`src/rtl/video_pkg.sv`:
```
// Shared 720p raster constants, text-window geometry and cell-address helper
// for the Micro-80 HDMI video path.
package video_pkg;

  localparam int unsigned CNT_W  = 11;
  localparam int unsigned ADDR_W = 11;
  localparam int unsigned COL_W  = 6;
  localparam int unsigned ROW_W  = 5;
  localparam int unsigned DOT_W  = 4;
  localparam int unsigned GL_W   = 4;

  localparam int unsigned H_ACTIVE_720 = 1280;
  localparam int unsigned H_FP_720     = 110;
  localparam int unsigned H_SYNC_720   = 40;
  localparam int unsigned H_BP_720     = 220;
  localparam int unsigned V_ACTIVE_720 = 720;
  localparam int unsigned V_FP_720     = 5;
  localparam int unsigned V_SYNC_720   = 5;
  localparam int unsigned V_BP_720     = 20;

  localparam int unsigned WIN_COLS        = 64;
  localparam int unsigned WIN_ROWS        = 32;
  localparam int unsigned CELL_W          = 16;
  localparam int unsigned CELL_H          = 20;
  localparam int unsigned GLYPH_LINES     = 10;
  localparam int unsigned WIN_H_START_DEF = 162;
  localparam int unsigned WIN_V_START_DEF = 64;
  localparam int unsigned BLINK_DIV_DEF   = 32;

  function automatic logic [ADDR_W-1:0] cell_addr(input logic [ROW_W-1:0] row,
                                                  input logic [COL_W-1:0] col);
    return {row, col};
  endfunction

endpackage

```
`src/rtl/video_timing_gen_if.sv`:
```
// Raster timing / character-cell bus from the timing generator to the
// text renderer and TMDS serializer.
interface video_timing_gen_if;
  import video_pkg::*;

  logic [CNT_W-1:0]  hcnt;
  logic [CNT_W-1:0]  vcnt;
  logic              hsync;
  logic              vsync;
  logic              visible;
  logic              window;
  logic [ADDR_W-1:0] fetch_addr;
  logic [DOT_W-1:0]  dot;
  logic [GL_W-1:0]   glyph_line;
  logic              line_start;
  logic              frame_start;
  logic              blink;

  modport master (
    output hcnt, vcnt, hsync, vsync, visible, window,
           fetch_addr, dot, glyph_line, line_start, frame_start, blink
  );

  modport slave (
    input  hcnt, vcnt, hsync, vsync, visible, window,
           fetch_addr, dot, glyph_line, line_start, frame_start, blink
  );

endinterface

```
`src/rtl/vt_axis.sv`:
```
// One raster axis: wrapping counter with registered sync, plus next-state
// count/active/wrap so the parent can register flags aligned with the count.
module vt_axis
  import video_pkg::*;
#(
  parameter int unsigned ACTIVE = H_ACTIVE_720,
  parameter int unsigned FP     = H_FP_720,
  parameter int unsigned SYNC   = H_SYNC_720,
  parameter int unsigned BP     = H_BP_720
) (
  input  logic             pixclk,
  input  logic             rst,
  input  logic             i_en,
  output logic [CNT_W-1:0] o_cnt,
  output logic             o_sync,
  output logic [CNT_W-1:0] o_nxt_c,
  output logic             o_act_c,
  output logic             o_wrap_c
);

  localparam int unsigned      TOTAL    = ACTIVE + FP + SYNC + BP;
  localparam logic [CNT_W-1:0] LAST     = CNT_W'(TOTAL - 1);
  localparam logic [CNT_W-1:0] ACT_END  = CNT_W'(ACTIVE);
  localparam logic [CNT_W-1:0] SYNC_BEG = CNT_W'(ACTIVE + FP);
  localparam logic [CNT_W-1:0] SYNC_END = CNT_W'(ACTIVE + FP + SYNC);

  logic [CNT_W-1:0] r_cnt;
  logic             r_sync;
  logic [CNT_W-1:0] w_nxt;
  logic             w_wrap;

  always_comb begin
    w_wrap = i_en && (r_cnt == LAST);
    w_nxt  = r_cnt;
    if (w_wrap) begin
      w_nxt = '0;
    end else if (i_en) begin
      w_nxt = r_cnt + CNT_W'(1);
    end
  end

  // Reset parks the count on the last position so the first live cycle is 0.
  always_ff @(posedge pixclk) begin
    if (rst) begin
      r_cnt  <= LAST;
      r_sync <= 1'b0;
    end else begin
      r_cnt  <= w_nxt;
      r_sync <= (w_nxt >= SYNC_BEG) && (w_nxt < SYNC_END);
    end
  end

  assign o_cnt    = r_cnt;
  assign o_sync   = r_sync;
  assign o_nxt_c  = w_nxt;
  assign o_act_c  = w_nxt < ACT_END;
  assign o_wrap_c = w_wrap;

endmodule

```
`src/rtl/video_timing_gen.sv`:
```
// 720p raster timing plus incrementally counted 64x32 text-cell position
// (column one cell ahead, dot, glyph scanline) and a frame-rate blink flag.
module video_timing_gen
  import video_pkg::*;
#(
  parameter int unsigned H_ACTIVE    = H_ACTIVE_720,
  parameter int unsigned H_FP        = H_FP_720,
  parameter int unsigned H_SYNC      = H_SYNC_720,
  parameter int unsigned H_BP        = H_BP_720,
  parameter int unsigned V_ACTIVE    = V_ACTIVE_720,
  parameter int unsigned V_FP        = V_FP_720,
  parameter int unsigned V_SYNC      = V_SYNC_720,
  parameter int unsigned V_BP        = V_BP_720,
  parameter int unsigned WIN_H_START = WIN_H_START_DEF,
  parameter int unsigned WIN_V_START = WIN_V_START_DEF,
  parameter int unsigned BLINK_DIV   = BLINK_DIV_DEF,
  parameter int unsigned N_COLS      = WIN_COLS,
  parameter int unsigned N_ROWS      = WIN_ROWS
) (
  input  logic               pixclk,
  input  logic               rst,
  video_timing_gen_if.master o_vid
);

  localparam logic [CNT_W-1:0] H_PRE     = CNT_W'(WIN_H_START - CELL_W);
  localparam logic [CNT_W-1:0] H_WIN_BEG = CNT_W'(WIN_H_START);
  localparam logic [CNT_W-1:0] H_WIN_END = CNT_W'(WIN_H_START + N_COLS * CELL_W);
  localparam logic [CNT_W-1:0] V_WIN_BEG = CNT_W'(WIN_V_START);
  localparam logic [CNT_W-1:0] V_WIN_END = CNT_W'(WIN_V_START + N_ROWS * CELL_H);
  localparam logic [DOT_W-1:0] DOT_LAST  = DOT_W'(CELL_W - 1);
  localparam logic [COL_W-1:0] COL_LAST  = COL_W'(N_COLS - 1);
  localparam logic [GL_W-1:0]  GL_LAST   = GL_W'(GLYPH_LINES - 1);
  localparam int unsigned      FC_W      = $clog2(BLINK_DIV + 1);
  localparam logic [FC_W-1:0]  FC_TOP    = FC_W'(BLINK_DIV);

  logic [CNT_W-1:0] w_hcnt, w_vcnt, w_h_nxt, w_v_nxt;
  logic             w_hsync, w_vsync, w_h_act, w_v_act, w_h_wrap, w_v_wrap;
  logic             w_hspan, w_hwin, w_vwin;
  logic [DOT_W-1:0] w_dot_nxt;
  logic [COL_W-1:0] w_col_nxt;
  logic [ROW_W-1:0] w_row_nxt;
  logic [GL_W-1:0]  w_gl_nxt;
  logic             w_half_nxt;
  logic [FC_W-1:0]  w_fcnt_nxt;
  logic             w_blink_nxt;

  logic             r_visible, r_window, r_line_start, r_frame_start;
  logic [DOT_W-1:0] r_dot;
  logic [COL_W-1:0] r_col;
  logic [ROW_W-1:0] r_row;
  logic [GL_W-1:0]  r_gl;
  logic             r_half;
  logic [FC_W-1:0]  r_fcnt;
  logic             r_blink;

  vt_axis #(.ACTIVE(H_ACTIVE), .FP(H_FP), .SYNC(H_SYNC), .BP(H_BP)) u_h_axis (
    .pixclk   (pixclk),
    .rst      (rst),
    .i_en     (1'b1),
    .o_cnt    (w_hcnt),
    .o_sync   (w_hsync),
    .o_nxt_c  (w_h_nxt),
    .o_act_c  (w_h_act),
    .o_wrap_c (w_h_wrap)
  );

  vt_axis #(.ACTIVE(V_ACTIVE), .FP(V_FP), .SYNC(V_SYNC), .BP(V_BP)) u_v_axis (
    .pixclk   (pixclk),
    .rst      (rst),
    .i_en     (w_h_wrap),
    .o_cnt    (w_vcnt),
    .o_sync   (w_vsync),
    .o_nxt_c  (w_v_nxt),
    .o_act_c  (w_v_act),
    .o_wrap_c (w_v_wrap)
  );

  // Cell counters advance from the current registers, gated by next-state position.
  always_comb begin
    w_hspan = (w_h_nxt >= H_PRE) && (w_h_nxt < H_WIN_END);
    w_hwin  = (w_h_nxt >= H_WIN_BEG) && (w_h_nxt < H_WIN_END);
    w_vwin  = (w_v_nxt >= V_WIN_BEG) && (w_v_nxt < V_WIN_END);

    w_dot_nxt = '0;
    w_col_nxt = '0;
    if (w_hspan && (w_h_nxt != H_PRE)) begin
      w_dot_nxt = r_dot + DOT_W'(1);
      w_col_nxt = r_col;
      if ((r_dot == DOT_LAST) && (r_col != COL_LAST)) begin
        w_col_nxt = r_col + COL_W'(1);
      end
    end

    w_row_nxt  = r_row;
    w_gl_nxt   = r_gl;
    w_half_nxt = r_half;
    if (w_v_wrap || !w_vwin) begin
      w_row_nxt  = '0;
      w_gl_nxt   = '0;
      w_half_nxt = 1'b0;
    end else if (w_h_wrap) begin
      if (w_v_nxt == V_WIN_BEG) begin
        w_row_nxt  = '0;
        w_gl_nxt   = '0;
        w_half_nxt = 1'b0;
      end else if (!r_half) begin
        w_half_nxt = 1'b1;
      end else begin
        w_half_nxt = 1'b0;
        if (r_gl == GL_LAST) begin
          w_gl_nxt  = '0;
          w_row_nxt = r_row + ROW_W'(1);
        end else begin
          w_gl_nxt = r_gl + GL_W'(1);
        end
      end
    end

    // Counter runs 1..BLINK_DIV so the first frame after reset is not a toggle.
    w_fcnt_nxt  = r_fcnt;
    w_blink_nxt = r_blink;
    if (w_v_wrap) begin
      if (r_fcnt == FC_TOP) begin
        w_fcnt_nxt  = FC_W'(1);
        w_blink_nxt = ~r_blink;
      end else begin
        w_fcnt_nxt = r_fcnt + FC_W'(1);
      end
    end
  end

  always_ff @(posedge pixclk) begin
    if (rst) begin
      r_visible     <= 1'b0;
      r_window      <= 1'b0;
      r_line_start  <= 1'b0;
      r_frame_start <= 1'b0;
      r_dot         <= '0;
      r_col         <= '0;
      r_row         <= '0;
      r_gl          <= '0;
      r_half        <= 1'b0;
      r_fcnt        <= '0;
      r_blink       <= 1'b0;
    end else begin
      r_visible     <= w_h_act && w_v_act;
      r_window      <= w_hwin && w_vwin;
      r_line_start  <= w_h_wrap;
      r_frame_start <= w_v_wrap;
      r_dot         <= w_dot_nxt;
      r_col         <= w_col_nxt;
      r_row         <= w_row_nxt;
      r_gl          <= w_gl_nxt;
      r_half        <= w_half_nxt;
      r_fcnt        <= w_fcnt_nxt;
      r_blink       <= w_blink_nxt;
    end
  end

  assign o_vid.hcnt        = w_hcnt;
  assign o_vid.vcnt        = w_vcnt;
  assign o_vid.hsync       = w_hsync;
  assign o_vid.vsync       = w_vsync;
  assign o_vid.visible     = r_visible;
  assign o_vid.window      = r_window;
  assign o_vid.fetch_addr  = cell_addr(r_row, r_col);
  assign o_vid.dot         = r_dot;
  assign o_vid.glyph_line  = r_gl;
  assign o_vid.line_start  = r_line_start;
  assign o_vid.frame_start = r_frame_start;
  assign o_vid.blink       = r_blink;

endmodule
```
`src/flat_wrapper.sv`:
```
// flat-port wrapper written by rule: the top's interface ports become plain ports
module video_timing_gen_flat import video_pkg::*;
#(
  parameter int unsigned H_ACTIVE    = H_ACTIVE_720,
  parameter int unsigned H_FP        = H_FP_720,
  parameter int unsigned H_SYNC      = H_SYNC_720,
  parameter int unsigned H_BP        = H_BP_720,
  parameter int unsigned V_ACTIVE    = V_ACTIVE_720,
  parameter int unsigned V_FP        = V_FP_720,
  parameter int unsigned V_SYNC      = V_SYNC_720,
  parameter int unsigned V_BP        = V_BP_720,
  parameter int unsigned WIN_H_START = WIN_H_START_DEF,
  parameter int unsigned WIN_V_START = WIN_V_START_DEF,
  parameter int unsigned BLINK_DIV   = BLINK_DIV_DEF,
  parameter int unsigned N_COLS      = WIN_COLS,
  parameter int unsigned N_ROWS      = WIN_ROWS
)
  (pixclk, rst, o_vid_hcnt, o_vid_vcnt, o_vid_hsync, o_vid_vsync, o_vid_visible, o_vid_window, o_vid_fetch_addr, o_vid_dot, o_vid_glyph_line, o_vid_line_start, o_vid_frame_start, o_vid_blink);
  video_timing_gen_if o_vid_i ();
  input  logic pixclk;
  input  logic rst;
  output wire logic [$bits(o_vid_i.hcnt)-1:0] o_vid_hcnt;
  output wire logic [$bits(o_vid_i.vcnt)-1:0] o_vid_vcnt;
  output wire logic [$bits(o_vid_i.hsync)-1:0] o_vid_hsync;
  output wire logic [$bits(o_vid_i.vsync)-1:0] o_vid_vsync;
  output wire logic [$bits(o_vid_i.visible)-1:0] o_vid_visible;
  output wire logic [$bits(o_vid_i.window)-1:0] o_vid_window;
  output wire logic [$bits(o_vid_i.fetch_addr)-1:0] o_vid_fetch_addr;
  output wire logic [$bits(o_vid_i.dot)-1:0] o_vid_dot;
  output wire logic [$bits(o_vid_i.glyph_line)-1:0] o_vid_glyph_line;
  output wire logic [$bits(o_vid_i.line_start)-1:0] o_vid_line_start;
  output wire logic [$bits(o_vid_i.frame_start)-1:0] o_vid_frame_start;
  output wire logic [$bits(o_vid_i.blink)-1:0] o_vid_blink;
  assign o_vid_hcnt = o_vid_i.hcnt;
  assign o_vid_vcnt = o_vid_i.vcnt;
  assign o_vid_hsync = o_vid_i.hsync;
  assign o_vid_vsync = o_vid_i.vsync;
  assign o_vid_visible = o_vid_i.visible;
  assign o_vid_window = o_vid_i.window;
  assign o_vid_fetch_addr = o_vid_i.fetch_addr;
  assign o_vid_dot = o_vid_i.dot;
  assign o_vid_glyph_line = o_vid_i.glyph_line;
  assign o_vid_line_start = o_vid_i.line_start;
  assign o_vid_frame_start = o_vid_i.frame_start;
  assign o_vid_blink = o_vid_i.blink;
  video_timing_gen #(.H_ACTIVE(H_ACTIVE), .H_FP(H_FP), .H_SYNC(H_SYNC), .H_BP(H_BP), .V_ACTIVE(V_ACTIVE), .V_FP(V_FP), .V_SYNC(V_SYNC), .V_BP(V_BP), .WIN_H_START(WIN_H_START), .WIN_V_START(WIN_V_START), .BLINK_DIV(BLINK_DIV), .N_COLS(N_COLS), .N_ROWS(N_ROWS)) u_core (.pixclk(pixclk), .rst(rst), .o_vid(o_vid_i));
endmodule
```
`config.mk`:
```
export PLATFORM = ihp-sg13g2
export DESIGN_NAME = video_timing_gen_flat
export DESIGN_NICKNAME = d
export VERILOG_FILES = /design/src/rtl/video_pkg.sv /design/src/rtl/video_timing_gen_if.sv /design/src/rtl/vt_axis.sv /design/src/rtl/video_timing_gen.sv /design/src/flat_wrapper.sv
export SDC_FILE = /design/constraint.sdc
export NUM_CORES = 1
export LEC_CHECK = 0
export BUFFER_PORTS_ARGS = -buffer_cell sg13g2_buf_4
export CAP_MARGIN = 20
export CORE_MARGIN = 35
export CORE_UTILIZATION = 57
export DETAILED_ROUTE_END_ITERATION = 7
export PLACE_DENSITY = 0.81
export SETUP_SLACK_MARGIN = 0.2
export SYNTH_ARGS = -nofsm -noshare
export SYNTH_HDL_FRONTEND = slang
export SYNTH_HIERARCHICAL = 1
export SYNTH_SLANG_ARGS = --single-unit
```
`constraint.sdc`:
```
create_clock -name pixclk -period 2.7 [get_ports pixclk]
set_input_delay 0 -clock pixclk [delete_from_list [all_inputs] [get_ports pixclk]]
set_output_delay 0 -clock pixclk [all_outputs]
set_load 0.02 [all_outputs]
```
### After elaboration in Yosys (flattened, before gate mapping)

Index checks and enable logic that the tools add are counted.
W data, S select, Z words.

| cells by class | value |
|---|---|
| add/subtract/negate cells | 7 |
| order comparisons | 11 |
| eq/ne operators | 8 |
| mux-type cells | 12 |
| bitwise gates (word level) | 2 |
| reductions and logical operators | 19 |

Operator list:

| operator | count |
|---|---|
| $lt A11 B10 Y1 const B | 3 |
| $lt A11 B11 Y1 const B | 3 |
| $mux W11 | 3 |
| $add A11 B1 Y11 const B | 2 |
| $ge A11 B8 Y1 const B | 2 |
| $mux W5 | 3 |
| $add A6 B1 Y6 const B | 2 |
| $mux W4 | 3 |
| $eq A11 B10 Y1 const B | 1 |
| $eq A11 B11 Y1 const B | 1 |
| $eq A11 B7 Y1 const B | 1 |
| $ge A11 B10 Y1 const B | 1 |
| $ge A11 B11 Y1 const B | 1 |
| $ge A11 B7 Y1 const B | 1 |
| $ne A11 B8 Y1 const B | 1 |
| $logic_and A1 B1 Y1 | 10 |
| $add A4 B1 Y4 const B | 2 |
| $eq A4 B4 Y1 const B | 2 |
| $eq A6 B6 Y1 const B | 1 |
| $mux W6 | 1 |
| $ne A6 B6 Y1 const B | 1 |
| $add A5 B1 Y5 const B | 1 |
| $reduce_and A2 Y1 | 2 |
| $reduce_bool A2 Y1 | 2 |
| other kinds (6) | 9 |

| word-level totals | value |
|---|---|
| register bits | 55 |
| bits of input ports | 2 |
| output and inout bits | 48 |

### Logic depth before layout (Yosys ltp)

| depth | value |
|---|---|
| word-level depth | 8 |
| gate-level depth with buffers | 15 |
| depth with buffers taken out | 13 |

### Cells and area by module

Netlist, hierarchy kept.

Modules (own cells, without submodules):

| module | instances | cells an instance | area an instance (um2) | seq. area each (um2) |
|---|---|---|---|---|
| video_timing_gen | 1 | 176 | 2941.1 | 1518.7 |
| vt_axis at u_core.u_h_axis | 1 | 92 | 1359.0 | 587.9 |
| vt_axis at u_core.u_v_axis | 1 | 86 | 1353.5 | 587.9 |

### Worst setup path before layout

Ideal clock, no wire load.

| timing path | value |
|---|---|
| path type | register to register |
| start point | reg u_core.u_h_axis.r_cnt[6], in the netlist u_core/u_h_axis/o_cnt[6] |
| end point | reg u_core.r_gl[3], in the netlist u_core/o_vid.glyph_line[3] |
| library setup time | 0.124 ns |
| arrival | 2.473 ns |
| required time | 2.576 ns |
| setup slack | 0.103 ns |
| stages on the path, launching flop included | 15 |
| path buffers | 1 |
| path through | dfrbpq_1 > inv_1 > nor4_1 > nand4_1 > nor2_1 > nand4_1 > nor3_2 > nand3_1 > xnor2_1 > nor4_2 > nand4_1 > buf_4 > a21o_1 > or3_1 > a21oi_1 |

| between the ends | value |
|---|---|
| word-level cells in the longest chain between the ends | 8 |
| elaborated cells on any way between the ends | 14 |
| classes of those cells | order compare: 2; eq/ne: 2; mux: 3; reduce/logical: 7 |

Ends and longest elaborated chain:

| element | line | RTL |
|---|---|---|
| start: declaration | vt_axis.sv:27 | `logic [CNT_W-1:0] r_cnt;` |
| start signal: assignment | vt_axis.sv:48 | `r_cnt <= w_nxt;` |
| $eq A11 B11 Y1 * | vt_axis.sv:33 | `w_wrap = i_en && (r_cnt == LAST);` |
| via u_core.w_h_wrap | video_timing_gen.sv:37 | `logic w_hsync, w_vsync, w_h_act, w_v_act, w_h_wrap, w_v_wrap;` |
| $mux W11 / $logic_and A1 B1 Y1 (equally long branches) | vt_axis.sv:37, vt_axis.sv:33 |  |
| $mux W11 * | vt_axis.sv:35 | `if (w_wrap) begin` |
| via u_core.w_v_nxt[10] | video_timing_gen.sv:36 | `logic [CNT_W-1:0] w_hcnt, w_vcnt, w_h_nxt, w_v_nxt;` |
| $ge A11 B7 Y1 / $lt A11 B10 Y1 (equally long branches) | video_timing_gen.sv:82 | `w_vwin = (w_v_nxt >= V_WIN_BEG) && (w_v_nxt < V_WIN_END);` |
| $logic_and A1 B1 Y1 | video_timing_gen.sv:82 |  |
| $logic_not A1 Y1 | video_timing_gen.sv:97 | `if (w_v_wrap \|\| !w_vwin) begin` |
| $logic_or A1 B1 Y1 | video_timing_gen.sv:97 |  |
| $reduce_or A2 Y1 (no source line) | n/a |  |
| end signal: assignment | video_timing_gen.sv:153 | `r_gl <= w_gl_nxt;` |
| end: declaration | video_timing_gen.sv:51 | `logic [GL_W-1:0] r_gl;` |

Mark *: on every way through the listed nets, which the timed path passes. The rest lies on a longest branch.
A chain may end at the register's enable or synchronous reset.

### Final worst setup path

| timing path | value |
|---|---|
| start point | reg u_core.u_h_axis.r_cnt[6], in the netlist u_core/u_h_axis/o_cnt[6] |
| end point | reg u_core.r_gl[2], in the netlist u_core/o_vid.glyph_line[2] |

| between the ends | value |
|---|---|
| word-level cells in the longest chain between the ends | 8 |
| elaborated cells on any way between the ends | 14 |
| classes of those cells | order compare: 2; eq/ne: 2; mux: 3; reduce/logical: 7 |

Ends and longest elaborated chain:

| element | line |
|---|---|
| $eq A11 B11 Y1 * | vt_axis.sv:33 |
| via u_core.w_h_wrap | video_timing_gen.sv:37 |
| $logic_and A1 B1 Y1 * | vt_axis.sv:33 |
| via u_core.w_v_wrap | video_timing_gen.sv:37 |
| $mux W11 * | vt_axis.sv:35 |
| via u_core.w_v_nxt[3] | video_timing_gen.sv:36 |
| $ge A11 B7 Y1 / $lt A11 B10 Y1 (equally long branches) | video_timing_gen.sv:82 |
| $logic_and A1 B1 Y1 | video_timing_gen.sv:82 |
| $logic_not A1 Y1 | video_timing_gen.sv:97 |
| $logic_or A1 B1 Y1 | video_timing_gen.sv:97 |
| $reduce_or A2 Y1 (no source line) | n/a |

Marks and branches as above.

==> results.py <==
metrics = {
    "power": {
        "p_leak_nw": 178,
        "power.total_mw": 2.28,
        "power_density_mw_per_mm2": 319,
        "peakVddDrop_mv": 3.31,
    },
    "synth": {
        "ys_seq_elements": 55,
        "synth.top_cell.area_share_pct": 47.7,
        "yosys.area.top_type": "dfrbpq_1",
        "netlist_instances": 354,
        "netlist_top_cells_area": "dfrbpq_1 (48%), xnor2_1 (5.4%), nor2_1 (5.3%), a21oi_1 (3.0%), nand3_1 (3.0%)",
        "synth.distinct_cells": 35,
        "yosys_warnings": 6,
        "ys.flop_type": "dfrbpq_1",
        "syn_area_sq_mm": 0.00565,
        "syn_avg_cell_area_sq_um": 16.0,
        "ys_seq_area_share_pct": 47.7,
    },
    "global_route": {
        "grt_pass1_wl_um": 17800,
        "grt_usage_pct": 5.29,
        "grt_pass1_vias": 2729,
        "antenna_found_initial": 0,
        "grt_max_degree": 9,
        "gr-total-overflow": 0,
    },
    "timing": {
        "setup_violations": 0,
        "worst_pin_slew_ns": 0.340,
        "fanout_violations": 0,
        "slew_headroom_pct": 86.4,
        "finalCritPeriodShare_pct": 90.8,
        "setup_ws_ns": 0.247,
        "min_period_ns": 2.45,
        "grt_setup_unrepaired": "true",
        "setup-tns-final_ns": 0,
        "whs_ns": 0.0364,
        "slew_violations": 0,
        "hold_viol": 0,
        "max_freq_mhz": 408,
        "finClkSkew_ns": 0.00429,
    },
    "floorplan": {
        "rows": 25,
        "taps": 0,
        "core-area_sq_mm": 0.00939,
        "boundaryPins": 50,
        "start_util_pct": 60.2,
        "die_h_um": 170,
        "die_w_um": 170,
        "die_area_sq_mm": 0.0288,
    },
    "cells_and_area": {
        "fin_nets": 500,
        "final_common_cell": "tiehi",
        "final_cell_mix": "tiehi (60), buf_4 (59), dfrbpq_1 (54)",
        "antenna_cells": 0,
        "fillers": 428,
        "drive_above_1_share_pct": 15.5,
        "final_core_util_pct": 76.1,
        "syn2layout_area_growth_pct": 26.4,
    },
    "critical_path": {
        "crit_path_end_kind": "flip-flop",
        "regToRegSetupSlack_ns": 0.25,
        "r2r-start": "u_core/u_h_axis/o_cnt[6]",
        "critPathSlowestCell": "and2_1",
        "r2r-end": "u_core/o_vid.glyph_line[2]",
        "r2r_cells": 14,
        "arrival_ns": 2.55,
        "critPathKind": "reg2reg",
        "start_kind": "flip-flop",
        "cp_slowest_stage_delay_ns": 0.23,
        "path_cells": "inv_1 > nor4_2 > nand4_1 > nor2_2 > nand2_1 > nor3_2 > and2_1 > nor2_1 > nor4_2 > nand4_1 > buf_2 > a21oi_2 > nand3b_1 > a221oi_1",
        "cp_max_fo": 8,
        "required_ns": 2.79,
    },
    "min_path": {
        "hold_start": "rst",
        "hold_depth": 3,
        "min_to": "u_core/o_vid.window",
        "min_path_type": "in2reg",
    },
    "clock_tree": {
        "cts_tree": "done",
        "cts_buffer_depth": 2,
        "numCtsBuffers": 9,
        "cts.sinks": 55,
        "worst_skew_pair.late_latency_ns": 0.23,
        "clkTransAtPathRegs_ns": 0.05,
        "cts-root-buf": "buf_4",
        "htreeDepth": 3,
    },
    "detailed_routing": {
        "drt-pass1-iter-count": 7,
        "viasPerCell": 5.97,
        "drc": 0,
        "drtIter0Drc": 238,
        "routed_wl_um": 11600,
        "wl_per_cell_um": 23.4,
        "num_vias": 2965,
        "postRouteAntennaNets": 0,
    },
    "placement": {
        "dp_hpwl_um": 8900,
        "place.gp.congestion": 0.505,
        "io_buffer_count": 49,
        "pre_cts_ws_ns": 0.0848,
    },
    "outcome": {
        "outcome": "complete, no violations",
    },
    "job": {
        "drv_cap": 0,
    },
}
[cell usage after synthesis (2+ instances only)]
library cell  number
a21oi_1           19
nor4_1             5
or2_1              4
nor3_2             3
tiehi              3
buf_1              4
a21o_1             5
nand3_1           19
nand3b_1           7
mux2_1             5
a221oi_1           5
nand4_1           14
nor4_2             2
and3_1             3
and2_1            11
nand2b_1          12
nor2_1            41
inv_1             21
xnor2_1           21
a22oi_1            3
nand2_1           23
o21ai_1           18
and4_1             5
nor3_1            16
xor2_1            10
or3_1              4
nor2b_1            9
dfrbpq_1          55
[final cells by class]
| cell class | instances | area, sq um | area share [%] |
|---|---|---|---|
| tie | 60 | 435 | 6.09 |
| clock inverter | 1 | 5.44 | 0.0762 |
| inverter | 21 | 114 | 1.60 |
| multi-input combinational | 269 | 2800 | 39.2 |
| sequential | 55 | 2700 | 37.7 |
| clock buffer | 9 | 131 | 1.83 |
| timing repair buffer | 82 | 963 | 13.5 |
[critical path, delay by kind of cell, from the launching register on]
kind / cells / cell delay (ns)
flip-flops: 1 / 0.22
AO/OA/AOI/OAI: 2 / 0.26
buffers and inverters: 2 / 0.24
AND/OR/NAND/NOR: 10 / 1.59
[state kept, by name (all words and copies together), names as in the netlist]
signal and count:
u_core/u_v_axis/o_cnt 11, u_core/o_vid.window 1, u_core/o_vid.glyph_line 4, u_core/r_row 5
u_core/o_vid.dot 4, u_core/r_fcnt 6, u_core/u_h_axis/o_sync 1, u_core/u_h_axis/o_cnt 11
u_core/o_vid.blink 1, u_core/u_v_axis/o_sync 1, u_core/r_half 1, u_core/o_vid.line_start 1
u_core/o_vid.visible 1, u_core/r_col 6, u_core/o_vid.frame_start 1
[how the worst max path moves through the flow]
stage	from	slack [ns]	endpoint
finish	u_core/u_h_axis/o_cnt[6]	0.25	u_core/o_vid.glyph_line[2]
global route	u_core/u_h_axis/o_cnt[6]	0.16	u_core/o_vid.glyph_line[2]
floorplan	u_core/u_h_axis/o_cnt[6]	0.27	u_core/o_vid.glyph_line[3]
CTS	u_core/u_h_axis/o_cnt[6]	0.20	u_core/o_vid.glyph_line[2]
detailed placement	u_core/u_h_axis/o_cnt[6]	0.08	u_core/o_vid.glyph_line[2]
global placement	u_core/u_h_axis/o_cnt[6]	0.28	u_core/o_vid.glyph_line[2]
[metrics by stage]
step / instances / area [sq um]
2_1_floorplan: 411 / 6070
3_3_place_gp: 469 / 6840
3_5_place_dp: 469 / 6840
4_1_cts: 484 / 7020
5_1_grt: 497 / 7150
6_report: 497 / 7150
[kinds of logic (layout without fill, tap and decap cells)]
logic type	Yosys count	count (layout)	share of synthesized area, %
buffers and inverters	27	113	2.95
multiplexers	5	5	1.60
other	3	60	0.385
flip-flops	55	55	47.7
XOR/XNOR	31	31	7.96
AO/OA/AOI/OAI	51	51	9.18
AND/OR/NAND/NOR	182	182	30.3
[repair_timing]
| item | 4_1_cts | 5_1_grt |
|---|---|---|
| setup buffers | 5 | 13 |
| pin swaps | 4 | 6 |
| hold buffers | 0 | 0 |
| gates resized for setup | 3 | 4 |
| setup endpoints to repair | 4 | 12 |
[metal layers]
metal   share of wire, %  wire [um]  vias to the layer above  GRT usage, %
Metal1                 -          -                     1497             -
Metal2                52       6070                     1311          13.4
Metal5             0.026          3                        -             0
Metal3                43       4970                      155          8.20
Metal4               4.9        564                        2        0.0612
[power by group]
part | internal, mW | switching [mW] | total, mW
logic | 0.294 | 0.388 | 0.683
registers | 1.22 | 0.0895 | 1.31
clock network | 0.124 | 0.170 | 0.295
Power figures use the tool's default switching activity.
